$ cat src/rtl/backbone_pkg.sv
// Shared state encoding and fixed-point helpers for the backbone initial-product generator.
package backbone_pkg;

    typedef enum logic [1:0] {
        IDLE = 2'd0,
        RUN  = 2'd1,
        DONE = 2'd2
    } state_t;

    // Fixed-point 1.0 for a given number of fractional bits.
    function automatic logic [63:0] fx_one(input int frac);
        return 64'd1 << frac;
    endfunction

    // One spare bit so out-of-alphabet symbols stay representable and detectable.
    function automatic int a_width(input int a);
        return $clog2(a) + 1;
    endfunction

endpackage

$ cat src/rtl/fx_mul_sat.sv
// Combinational acc*alpha, truncating right shift by DATA_FRAC, clamp to OUT_WIDTH with sat flag.
// Zero latency, no flow control.
module fx_mul_sat
    import backbone_pkg::*;
#(
    parameter int DATA_WIDTH = 8,
    parameter int DATA_FRAC  = 7,
    parameter int OUT_WIDTH  = 32
) (
    input  logic [OUT_WIDTH-1:0]  acc,
    input  logic [DATA_WIDTH-1:0] alpha,
    output logic [OUT_WIDTH-1:0]  res,
    output logic                  sat
);
    localparam int PW = OUT_WIDTH + DATA_WIDTH;

    logic [PW-1:0] prod;
    logic [PW-1:0] shifted;

    always_comb begin
        prod    = PW'(acc) * PW'(alpha);
        shifted = prod >> DATA_FRAC;
        sat     = |shifted[PW-1:OUT_WIDTH];
        res     = sat ? '1 : shifted[OUT_WIDTH-1:0];
    end

endmodule

$ cat src/rtl/backbone_initial_seq.sv
// Backbone initial product over non-excluded variables, one shared multiplier, one variable per cycle; result J cycles after accept.
// din_tready only in IDLE or while a held DONE result is consumed; BACKBONE_SAT_FLAG_EN adds the sticky dout_sat port.
module backbone_initial_seq
    import backbone_pkg::*;
#(
    parameter int J          = 14,
    parameter int A          = 2,
    parameter int DATA_WIDTH = 8,
    parameter int DATA_FRAC  = 7,
    parameter int OUT_WIDTH  = 32,
    parameter int OUT_FRAC   = 16,
    localparam int A_WIDTH   = a_width(A)
) (
    input  logic                      clk,
    input  logic                      rst,
    input  logic [J*A*DATA_WIDTH-1:0] alpha_u,
    input  logic [J*A_WIDTH-1:0]      x_initial,
    input  logic [J-1:0]              excl_mask,
    input  logic                      din_tvalid,
    output logic                      din_tready,
    output logic [OUT_WIDTH-1:0]      dout,
    output logic                      dout_tvalid,
    input  logic                      dout_tready
`ifdef BACKBONE_SAT_FLAG_EN
    ,
    output logic                      dout_sat
`endif
);
    localparam int IDX_W = (J > 1) ? $clog2(J) : 1;
    localparam logic [IDX_W-1:0] LAST = IDX_W'(J - 1);

    state_t                    state, state_nxt;
    logic                      accept;
    logic [J*A*DATA_WIDTH-1:0] alpha_r;
    logic [J*A_WIDTH-1:0]      x_r;
    logic [J-1:0]              mask_r;
    logic [IDX_W-1:0]          idx;
    logic [OUT_WIDTH-1:0]      acc, acc_nxt, mul_res;
    logic                      sat, sat_nxt, mul_sat;
    logic [A_WIDTH-1:0]        x_sel;
    logic [DATA_WIDTH-1:0]     alpha_sel;
    logic                      excl_sel;

    always_ff @(posedge clk or posedge rst) begin
        if (rst) state <= IDLE;
        else     state <= state_nxt;
    end

    always_comb begin
        state_nxt = state;
        case (state)
            IDLE:    if (accept) state_nxt = RUN;
            RUN:     if (idx == LAST) state_nxt = DONE;
            DONE:    if (dout_tready) state_nxt = accept ? RUN : IDLE;
            default: state_nxt = IDLE;
        endcase
    end

    always_comb begin
        din_tready = (state == IDLE) || (state == DONE && dout_tready);
        accept     = din_tvalid && din_tready;
    end

    // Operand mux for the current variable; out-of-alphabet symbols leave alpha_sel at zero.
    always_comb begin
        x_sel     = '0;
        excl_sel  = 1'b0;
        alpha_sel = '0;
        for (int j = 0; j < J; j++) begin
            if (idx == IDX_W'(j)) begin
                x_sel    = x_r[j*A_WIDTH +: A_WIDTH];
                excl_sel = mask_r[j];
                for (int a = 0; a < A; a++) begin
                    if (x_r[j*A_WIDTH +: A_WIDTH] == A_WIDTH'(a))
                        alpha_sel = alpha_r[(j*A + a)*DATA_WIDTH +: DATA_WIDTH];
                end
            end
        end
    end

    fx_mul_sat #(
        .DATA_WIDTH (DATA_WIDTH),
        .DATA_FRAC  (DATA_FRAC),
        .OUT_WIDTH  (OUT_WIDTH)
    ) u_mul (
        .acc   (acc),
        .alpha (alpha_sel),
        .res   (mul_res),
        .sat   (mul_sat)
    );

    always_comb begin
        acc_nxt = acc;
        sat_nxt = sat;
        if (!excl_sel) begin
            if (x_sel >= A_WIDTH'(A)) begin
                acc_nxt = '0;
            end else begin
                acc_nxt = mul_res;
                sat_nxt = sat | mul_sat;
            end
        end
    end

    always_ff @(posedge clk or posedge rst) begin
        if (rst) begin
            alpha_r     <= '0;
            x_r         <= '0;
            mask_r      <= '0;
            acc         <= '0;
            sat         <= 1'b0;
            idx         <= '0;
            dout        <= '0;
            dout_tvalid <= 1'b0;
        end else if (accept) begin
            alpha_r     <= alpha_u;
            x_r         <= x_initial;
            mask_r      <= excl_mask;
            acc         <= OUT_WIDTH'(fx_one(OUT_FRAC));
            sat         <= 1'b0;
            idx         <= '0;
            dout_tvalid <= 1'b0;
        end else if (state == RUN) begin
            acc <= acc_nxt;
            sat <= sat_nxt;
            if (idx == LAST) begin
                dout        <= acc_nxt;
                dout_tvalid <= 1'b1;
            end else begin
                idx <= idx + IDX_W'(1);
            end
        end else if (state == DONE && dout_tready) begin
            dout_tvalid <= 1'b0;
        end
    end

`ifdef BACKBONE_SAT_FLAG_EN
    always_ff @(posedge clk or posedge rst) begin
        if (rst)                               dout_sat <= 1'b0;
        else if (state == RUN && idx == LAST)  dout_sat <= sat_nxt;
    end
`endif

endmodule
$ cat config.mk
export PLATFORM = asap7
export DESIGN_NAME = backbone_initial_seq
export DESIGN_NICKNAME = d
export VERILOG_FILES = /design/src/rtl/backbone_pkg.sv /design/src/rtl/fx_mul_sat.sv /design/src/rtl/backbone_initial_seq.sv
export SDC_FILE = /design/constraint.sdc
export NUM_CORES = 2
export LEC_CHECK = 0
export ABC_AREA = 1
export BUFFER_PORTS_ARGS = -buffer_cell BUFx3_ASAP7_75t_R
export CAP_MARGIN = 25
export CORE_ASPECT_RATIO = 1.2
export CORE_MARGIN = 1.2
export CORE_UTILIZATION = 47
export CORNER = BC
export CTS_CLUSTER_DIAMETER = 15
export DETAILED_ROUTE_END_ITERATION = 8
export PLACE_DENSITY = 0.68
export SKIP_LAST_GASP = 1
export SLEW_MARGIN = 20
export SYNTH_ARGS = -nofsm -noshare
export SYNTH_HDL_FRONTEND = slang
export SYNTH_SLANG_ARGS = --single-unit
$ cat constraint.sdc
# times in ps, capacitances in fF
create_clock -name clk -period 1285 [get_ports clk]
set_clock_uncertainty 10 [all_clocks]
set_input_delay 128.5 -clock clk [delete_from_list [all_inputs] [get_ports clk]]
set_output_delay 128.5 -clock clk [all_outputs]
set_load 2 [all_outputs]
## Yosys cells after proc, flatten, opt, wreduce, memory -nomap -nowiden

Cells that the tools add are included.

- Reductions and logical operators: 25
- Multipliers: 1
- Bitwise operators: 1
- $lt $le $gt $ge: 1
- Eq/ne operators: 34
- Add/subtract/negate cells: 1
- Divide/modulo/power cells: 0
- Multiplexer cells: 87
- Shift-type cells: 0

Operators by type and width:

| kind | number |
|---|---|
| $mux 8 | 42 |
| $mux 32 | 5 |
| $mul 32x8->40 | 1 |
| $mux 2 | 17 |
| $eq 2x1->1 const B | 15 |
| $logic_not 2->1 | 15 |
| $eq 4x4->1 const B | 6 |
| $mux 1 | 19 |
| $eq 4x3->1 const B | 4 |
| $mux 4 | 3 |
| $eq 4x2->1 const B | 2 |
| $ne 2x2->1 const B | 4 |
| $pmux 2 s3 | 1 |
| $reduce_and 3->1 | 2 |
| $add 4x1->4 const B | 1 |
| $eq 4x1->1 const B | 1 |
| $logic_not 4->1 | 1 |
| $reduce_and 2->1 | 2 |
| $ne 3x3->1 const B | 1 |
| $reduce_bool 3->1 | 1 |
| $eq 2x2->1 const B | 1 |
| $ge 2x2->1 const B | 1 |
| $logic_and 1x1->1 | 2 |
| $reduce_bool 2->1 | 1 |
| 2 further kinds | 2 |

- ROM bits: 0
- Memories kept: 0
- Register bits after elaboration: 337
- Word-level logic and storage cells: 158
- Bits of input ports: 270
- RAM bits: 0
- Latch bits: 0
- Output and inout port bits: 34

## Logic depth before layout (Yosys ltp)

- Depth after elaboration: 49
- Mapped depth: 34
- Gate-level depth less buffers: 32

## Modules after synthesis

A second synthesis with hierarchy kept.

- Cell total of the unflattened synthesis: 3151
- Area, all modules: 389.898 µm²

Modules (own cells, without submodules):

| module | cells each | seq. area each (µm²) | instances | area an instance (µm²) |
|---|---|---|---|---|
| backbone_initial_seq | 1919 | 127.750 | 1 | 264.802 |
| fx_mul_sat | 1232 | 0.000 | 1 | 125.096 |

## Worst setup path after synthesis

OpenSTA, ideal clock, no wires.

- Path type: register to register
- Start point: register idx[0]
- End point: register acc[12]
- Path buffers: 3
- Period minus slack after synthesis: 721.5 ps
- Setup slack: 563.5 ps
- Data required time: 1259.6 ps
- Cell stages (with the launch flop): 32
- Arrival time: 696.1 ps
- Cell sequence: DFFASRHQNx1 -> INVx4 -> NAND2x2 -> NOR2x2 -> NAND2x1 -> AND5x1 -> AND5x1 -> NAND2x1 -> OR4x1 -> BUFx2 -> AND2x2 -> FAx1 -> INVx1 -> FAx1 -> INVx1 -> FAx1 -> INVx1 -> FAx1 -> XOR2x2 -> AND2x2 -> AND2x2 -> AND2x2 -> AO221x1 -> AO21x1 -> AOI21x1 -> OAI21x1 -> INVx2 -> BUFx6f -> BUFx12f -> NAND2x2 -> AOI22x1 -> OAI21x1

- Cells in the longest elaborated chain, start to end: 47
- Elaborated cells between the ends (all ways): 89
- Classes of those cells: 1 x mul; 1 x order compare; 13 x eq/ne; 73 x mux; 1 x reduce/logical

Ends and longest elaborated chain:

| what | RTL line | source |
|---|---|---|
| start, declared | backbone_initial_seq.sv:37 | `logic [IDX_W-1:0] idx;` |
| start signal, assigned | backbone_initial_seq.sv:130 | `idx <= idx + IDX_W'(1);` |
| $logic_not 4->1 | backbone_initial_seq.sv:70 | `if (idx == IDX_W'(j)) begin` |
| $mux 8 | backbone_initial_seq.sv:70 |  |
| $mux 8 (2 in series) | backbone_initial_seq.sv:74 | `if (x_r[j*A_WIDTH +: A_WIDTH] == A_WIDTH'(a))` |
| $mux 8 | backbone_initial_seq.sv:70 |  |
| $mux 8 (2 in series) | backbone_initial_seq.sv:74 |  |
| $mux 8 | backbone_initial_seq.sv:70 |  |
| $mux 8 (2 in series) | backbone_initial_seq.sv:74 |  |
| $mux 8 | backbone_initial_seq.sv:70 |  |
| [27 not listed] | - |  |
| $mux 8 (2 in series) | backbone_initial_seq.sv:74 |  |
| $mux 8 | backbone_initial_seq.sv:70 |  |
| $mul 32x8->40 | fx_mul_sat.sv:21 | `prod = PW'(acc) * PW'(alpha);` |
| $mux 32 | fx_mul_sat.sv:24 | `res = sat ? '1 : shifted[OUT_WIDTH-1:0];` |
| $mux 32 | backbone_initial_seq.sv:96 | `if (x_sel >= A_WIDTH'(A)) begin` |
| $mux 32 (*) | backbone_initial_seq.sv:95 | `if (!excl_sel) begin` |
| $mux 32 (*) | backbone_initial_seq.sv:123 | `end else if (state == RUN) begin` |
| $mux 32 (*) | backbone_initial_seq.sv:115 | `end else if (accept) begin` |
| end signal, assigned | backbone_initial_seq.sv:119 | `acc <= OUT_WIDTH'(fx_one(OUT_FRAC));` |
| end signal, assigned | backbone_initial_seq.sv:124 | `acc <= acc_nxt;` |
| end, declared | backbone_initial_seq.sv:38 | `logic [OUT_WIDTH-1:0] acc, acc_nxt, mul_res;` |

Mark *: on every way between the ends. The rest lies on a longest branch, timed or not. The select of a mux whose other input is x is not followed.
A chain may end at the register's enable or synchronous reset.

## Worst setup path in the final report

- Start point: register x_r[10]
- End point: register dout[16]

- Cells in the longest elaborated chain, start to end: 32
- Elaborated cells between the ends (all ways): 43
- Classes of those cells: 1 x mul; 1 x order compare; 1 x eq/ne; 39 x mux; 1 x reduce/logical

Ends and longest elaborated chain:

| what | RTL line | source |
|---|---|---|
| start, declared | backbone_initial_seq.sv:35 | `logic [J*A_WIDTH-1:0] x_r;` |
| start signal, assigned | backbone_initial_seq.sv:117 | `x_r <= x_initial;` |
| $logic_not 2->1 | backbone_initial_seq.sv:74 |  |
| $mux 8 (2 in series) | backbone_initial_seq.sv:74 |  |
| $mux 8 | backbone_initial_seq.sv:70 |  |
| $mux 8 (2 in series) | backbone_initial_seq.sv:74 |  |
| $mux 8 | backbone_initial_seq.sv:70 |  |
| $mux 8 (2 in series) | backbone_initial_seq.sv:74 |  |
| $mux 8 | backbone_initial_seq.sv:70 |  |
| $mux 8 (2 in series) | backbone_initial_seq.sv:74 |  |
| [10 not listed] | - |  |
| $mux 8 (2 in series) | backbone_initial_seq.sv:74 |  |
| $mux 8 | backbone_initial_seq.sv:70 |  |
| $mux 8 (2 in series) | backbone_initial_seq.sv:74 |  |
| $mux 8 | backbone_initial_seq.sv:70 |  |
| $mul 32x8->40 | fx_mul_sat.sv:21 |  |
| $mux 32 | fx_mul_sat.sv:24 |  |
| $mux 32 (*) | backbone_initial_seq.sv:96 |  |
| $mux 32 (*) | backbone_initial_seq.sv:95 |  |
| end signal, assigned | backbone_initial_seq.sv:127 | `dout <= acc_nxt;` |
| end, declared | backbone_initial_seq.sv:21 | `output logic [OUT_WIDTH-1:0] dout,` |

Mark *: on every way between the ends. The rest lies on a longest branch, timed or not.

==> out/results.md <==
| Item | Value | Unit |
|---|---|---|
| Sequential fraction of the synthesis area | 0.339 | - |
| DRT antenna net count | 0 | - |
| Cell depth of the worst setup path | 28 | - |
| Final setup violating endpoints | 0 | - |
| Yosys warning total | 1 | - |
| Top delay family on crit path | simple AND/OR/NAND/NOR gates | - |
| Final count of hold timing violations | 0 | - |
| Fraction of synthesis flops using an asynchronous set or reset pin | 1.00 | - |
| Timing-limited maximum frequency | 1.12 | GHz |
| Effective utilization at floorplan | 0.475 | - |
| Flop2flop setup slack | 390 | ps |
| Hold path depth | 2 | - |
| Number of buffers created by CTS | 21 | - |
| Vias after detailed routing | 26345 | - |
| Area Overhead vs Synth | 13.6 | % |
| CP max stage cell | OR4x1_ASAP7_75t_R | - |
| Mean post-synth cell area | 0.127 | µm² |
| Final nets | 3963 | - |
| Wire length of the first global-routing pass | 14.0 | mm |
| Setup CP Type | reg2reg | - |
| Part of the power in combinational logic | 0.555 | - |
| Cell type with the largest total area after synthesis | DFFASRHQNx1_ASAP7_75t_R | - |
| Count of max-cap constraint violations | 0 | - |
| Peak supply drop | 0.00265 | V |
| Headroom to the max-slew limit | 0.285 | - |
| Share of total power in sequential cells | 0.317 | - |
| Required time of the critical path | 1324 | ps |
| All-Layer GR Usage | 0.117 | - |
| Hold path start | alpha_r[109]$_DFFE_PP0P_ | - |
| Post-placement worst setup slack | 403 | ps |
| Crit. End Element | register | - |
| Weighted congestion at the end of routability-driven global placement | 0.601 | - |
| Synthesis-stage register bit count | 337 | - |
| Number of placed I/O pins | 304 | - |
| Final cell count without fillers | 3818 | - |
| Static power due to leakage | 241 | nW |
| Number of sinks handled by clock tree synthesis | 337 | - |
| DRC violation count after routing | 0 | - |
| Number of search-and-repair iterations in the first detailed-routing pass | 4 | - |
| Number of cells produced by synthesis | 2965 | - |
| Remaining global-route overflow | 0 | - |
| Hold bufs inserted after CTS | 0 | - |
| FF-to-FF End | dout[16]$_DFFE_PP0P_ | - |
| Unrepaired setup endpoints after global routing | no | - |
| Reported net switching power | 1.18 | mW |
| Number of pins with negative max-slew slack in the final report | 0 | - |
| Count of input and output buffers | 303 | - |
| H-tree depth reported by CTS | 1 | - |
| Clock network power share | 0.128 | - |
| Critical path fanouts, max | 33 | - |
| Latest clock arrival within the worst-skew pair | 73 | ps |
| Wire length per cell after detailed routing | 2.39 | µm |
| Die extent in x | 28.2 | µm |
| Slew at the pin closest to its max-slew limit | 229 | ps |
| Overall routed net length | 9.13 | mm |
| Startpoint of the worst register-to-register path | x_r[10]$_DFFE_PP0P_ | - |
| Power Internal | 1.32 | mW |
| Final worst-path cycle share | 0.697 | - |
| Post-synthesis cell type count | 44 | - |
| Final critical path time including I/O delays and setup | 895 | ps |
| Cell total after placement | 3779 | - |
| Switching part of the total power | 0.473 | - |
| Height of the die | 33.4 | µm |
| Synth Flop Type | DFFASRHQNx1_ASAP7_75t_R | - |
| Arrival time of data at the critical path endpoint | 935 | ps |
| Crit path launch type | register | - |
| Cells taking the most area after synthesis | DFFASRHQNx1_ASAP7_75t_R, NOR2x1_ASAP7_75t_R, FAx1_ASAP7_75t_R | - |
| WHS Endpoint | alpha_r[109]$_DFFE_PP0P_ | - |
| Post-synth design cell area | 376 | µm² |
| Resized Gates After CTS | 0 | - |
| Final Power | 2.50 | mW |
| Final worst-path setup slack | 390 | ps |
| Cell area power density | 5840 | mW/mm² |
| Buffers and inverters on the worst path | 4 | - |
| Final setup TNS | 0 | ps |
| Area enclosed by the die boundary | 943 | µm² |
| Pin count of the biggest net entering global routing | 130 | - |
| Ant. Diodes | 0 | - |
| Cells on worst reg2reg path | 28 | - |
| Outcome | completed | - |
| Clock transition at the registers of the reported paths | 14 | ps |
| Share of final-layout standard cells stronger than drive strength 1 | 0.227 | - |
| Post-CTS setup repair buffer count | 0 | - |
| Core region area | 793 | µm² |
| Detailed Route Iter0 Violations | 593 | - |
| Via count of the first global-routing pass | 24931 | - |
| TritonCTS clock tree | done | - |
| Total half-perimeter wirelength after legalization and detailed placement | 7.20 | mm |
| CTS Root Cell | BUFx8_ASAP7_75t_R | - |
| Path type of the worst min-delay path | reg2reg | - |
| Fraction of synthesized cell area taken by the top area cell type | 0.339 | - |
| Maximum cell stage delay along the critical path | 85 | ps |
| Longest Clk Path Bufs | 3 | - |
| Mean number of vias per cell | 6.90 | - |
| Placement row count | 114 | - |
==> area by class of cell <==
cell class,count,area (µm²)
Clock buffer,26,7.13
Clock inverter,11,2.03
Fill cell,4483,365
Inverter,522,23.2
Multi-Input combinational cell,1978,216
Sequential cell,337,128
Tap cell,286,8.34
Tie cell,337,14.7
Timing Repair Buffer,321,28.8
==> cells in the mapped netlist (42+ instances only) <==
library cell             number
AND2x2_ASAP7_75t_R          273
AND3x1_ASAP7_75t_R          122
AO21x1_ASAP7_75t_R          336
AOI21x1_ASAP7_75t_R          76
BUFx2_ASAP7_75t_R           109
DFFASRHQNx1_ASAP7_75t_R     337
FAx1_ASAP7_75t_R            175
INVx1_ASAP7_75t_R           510
NAND2x1_ASAP7_75t_R         159
NOR2x1_ASAP7_75t_R          428
NOR3x1_ASAP7_75t_R           42
OAI21x1_ASAP7_75t_R         124
XOR2x2_ASAP7_75t_R           61
==> cells by family after synthesis <==
kind of cell | count (synthesis) | share of synthesized area
simple gates | 1089 | 0.270
xor+xnor | 80 | 0.0343
other cells | 1 | 0.000116
buf+inv | 649 | 0.0875
compound gates | 632 | 0.173
flops | 337 | 0.339
fa+ha+maj | 177 | 0.0956
==> worst reg2reg max path: cells and delay by family, from the launching register on <==
kind                     cells  stage delay [ps]
AO/OA/AOI/OAI                7              123
XOR/XNOR                     1               37
flip-flops                   1               71
adder cells (fa/ha/maj)      4              141
buffers and inverters        4              109
AND/OR/NAND/NOR             12              382
==> per-stage QoR <==
step | utilization | cell area (µm²) | hold slack, ps
6_report | 0.539 | 428 | 37.6
5_1_grt | 0.539 | 428 | 39.1
4_1_cts | 0.539 | 427 | 37.9
3_5_place_dp | 0.527 | 418 | 37.5
3_3_place_gp | 0.527 | 418 | 37.5
2_1_floorplan | - | 391 | 35.8
==> worst max path at each step <==
stage / start / slack (ps) / endpoint
6_report: x_r[10]$_DFFE_PP0P_ / 390 / dout[16]$_DFFE_PP0P_
5_1_grt: x_r[10]$_DFFE_PP0P_ / 358 / dout[16]$_DFFE_PP0P_
4_1_cts: x_r[10]$_DFFE_PP0P_ / 394 / dout[16]$_DFFE_PP0P_
3_5_place_dp: x_r[10]$_DFFE_PP0P_ / 403 / acc[28]$_DFFE_PP0P_
3_3_place_gp: x_r[10]$_DFFE_PP0P_ / 405 / acc[4]$_DFFE_PP0P_
2_1_floorplan: rst / 501 / acc[0]$_DFFE_PP0P_
==> power groups by stage <==
stage                     clock network (mW)  logic, mW  registers, mW
after global placement                     0       1.37          0.801
final                                  0.320       1.39          0.793
after CTS                              0.322       1.39          0.793
after floorplan                            0       1.24          0.773
after detailed placement                   0       1.38          0.801
after global routing                   0.333       1.45          0.802
==> cells in the final DEF, fill, tap and decap left out, types with 26 or more instances in the layout <==
cell type and instances:
INVx1_ASAP7_75t_R 507, NOR2x1_ASAP7_75t_R 428, DFFASRHQNx1_ASAP7_75t_R 337, TIEHIx1_ASAP7_75t_R 337, AO21x1_ASAP7_75t_R 336, BUFx3_ASAP7_75t_R 315, AND2x2_ASAP7_75t_R 272, FAx1_ASAP7_75t_R 175
NAND2x1_ASAP7_75t_R 159, OAI21x1_ASAP7_75t_R 124, AND3x1_ASAP7_75t_R 122, AOI21x1_ASAP7_75t_R 76, XOR2x2_ASAP7_75t_R 61, NOR3x1_ASAP7_75t_R 42, AOI22x1_ASAP7_75t_R 37, OA21x2_ASAP7_75t_R 27
NAND2x2_ASAP7_75t_R 26
==> metal layers <==
layer / wire length, µm / track usage / vias up / share of wire
M1: - / - / 9591 / -
M2: 3030 / 0.258 / 14958 / 0.33
M3: 4850 / 0.260 / 1578 / 0.53
M4: 988 / 0.0288 / 216 / 0.11
M5: 261 / 0.0196 / 2 / 0.029
M6: 0 / 0 / 0 / 0
M7: 0 / 0 / - / 0
==> flip-flops by register name, summed over array words and instances (netlist names) <==
name         flops
x_r             28
dout            32
dout_tvalid      1
mask_r          14
idx              4
alpha_r        224
acc             32
state            2
Power figures use the tool's default switching activity.
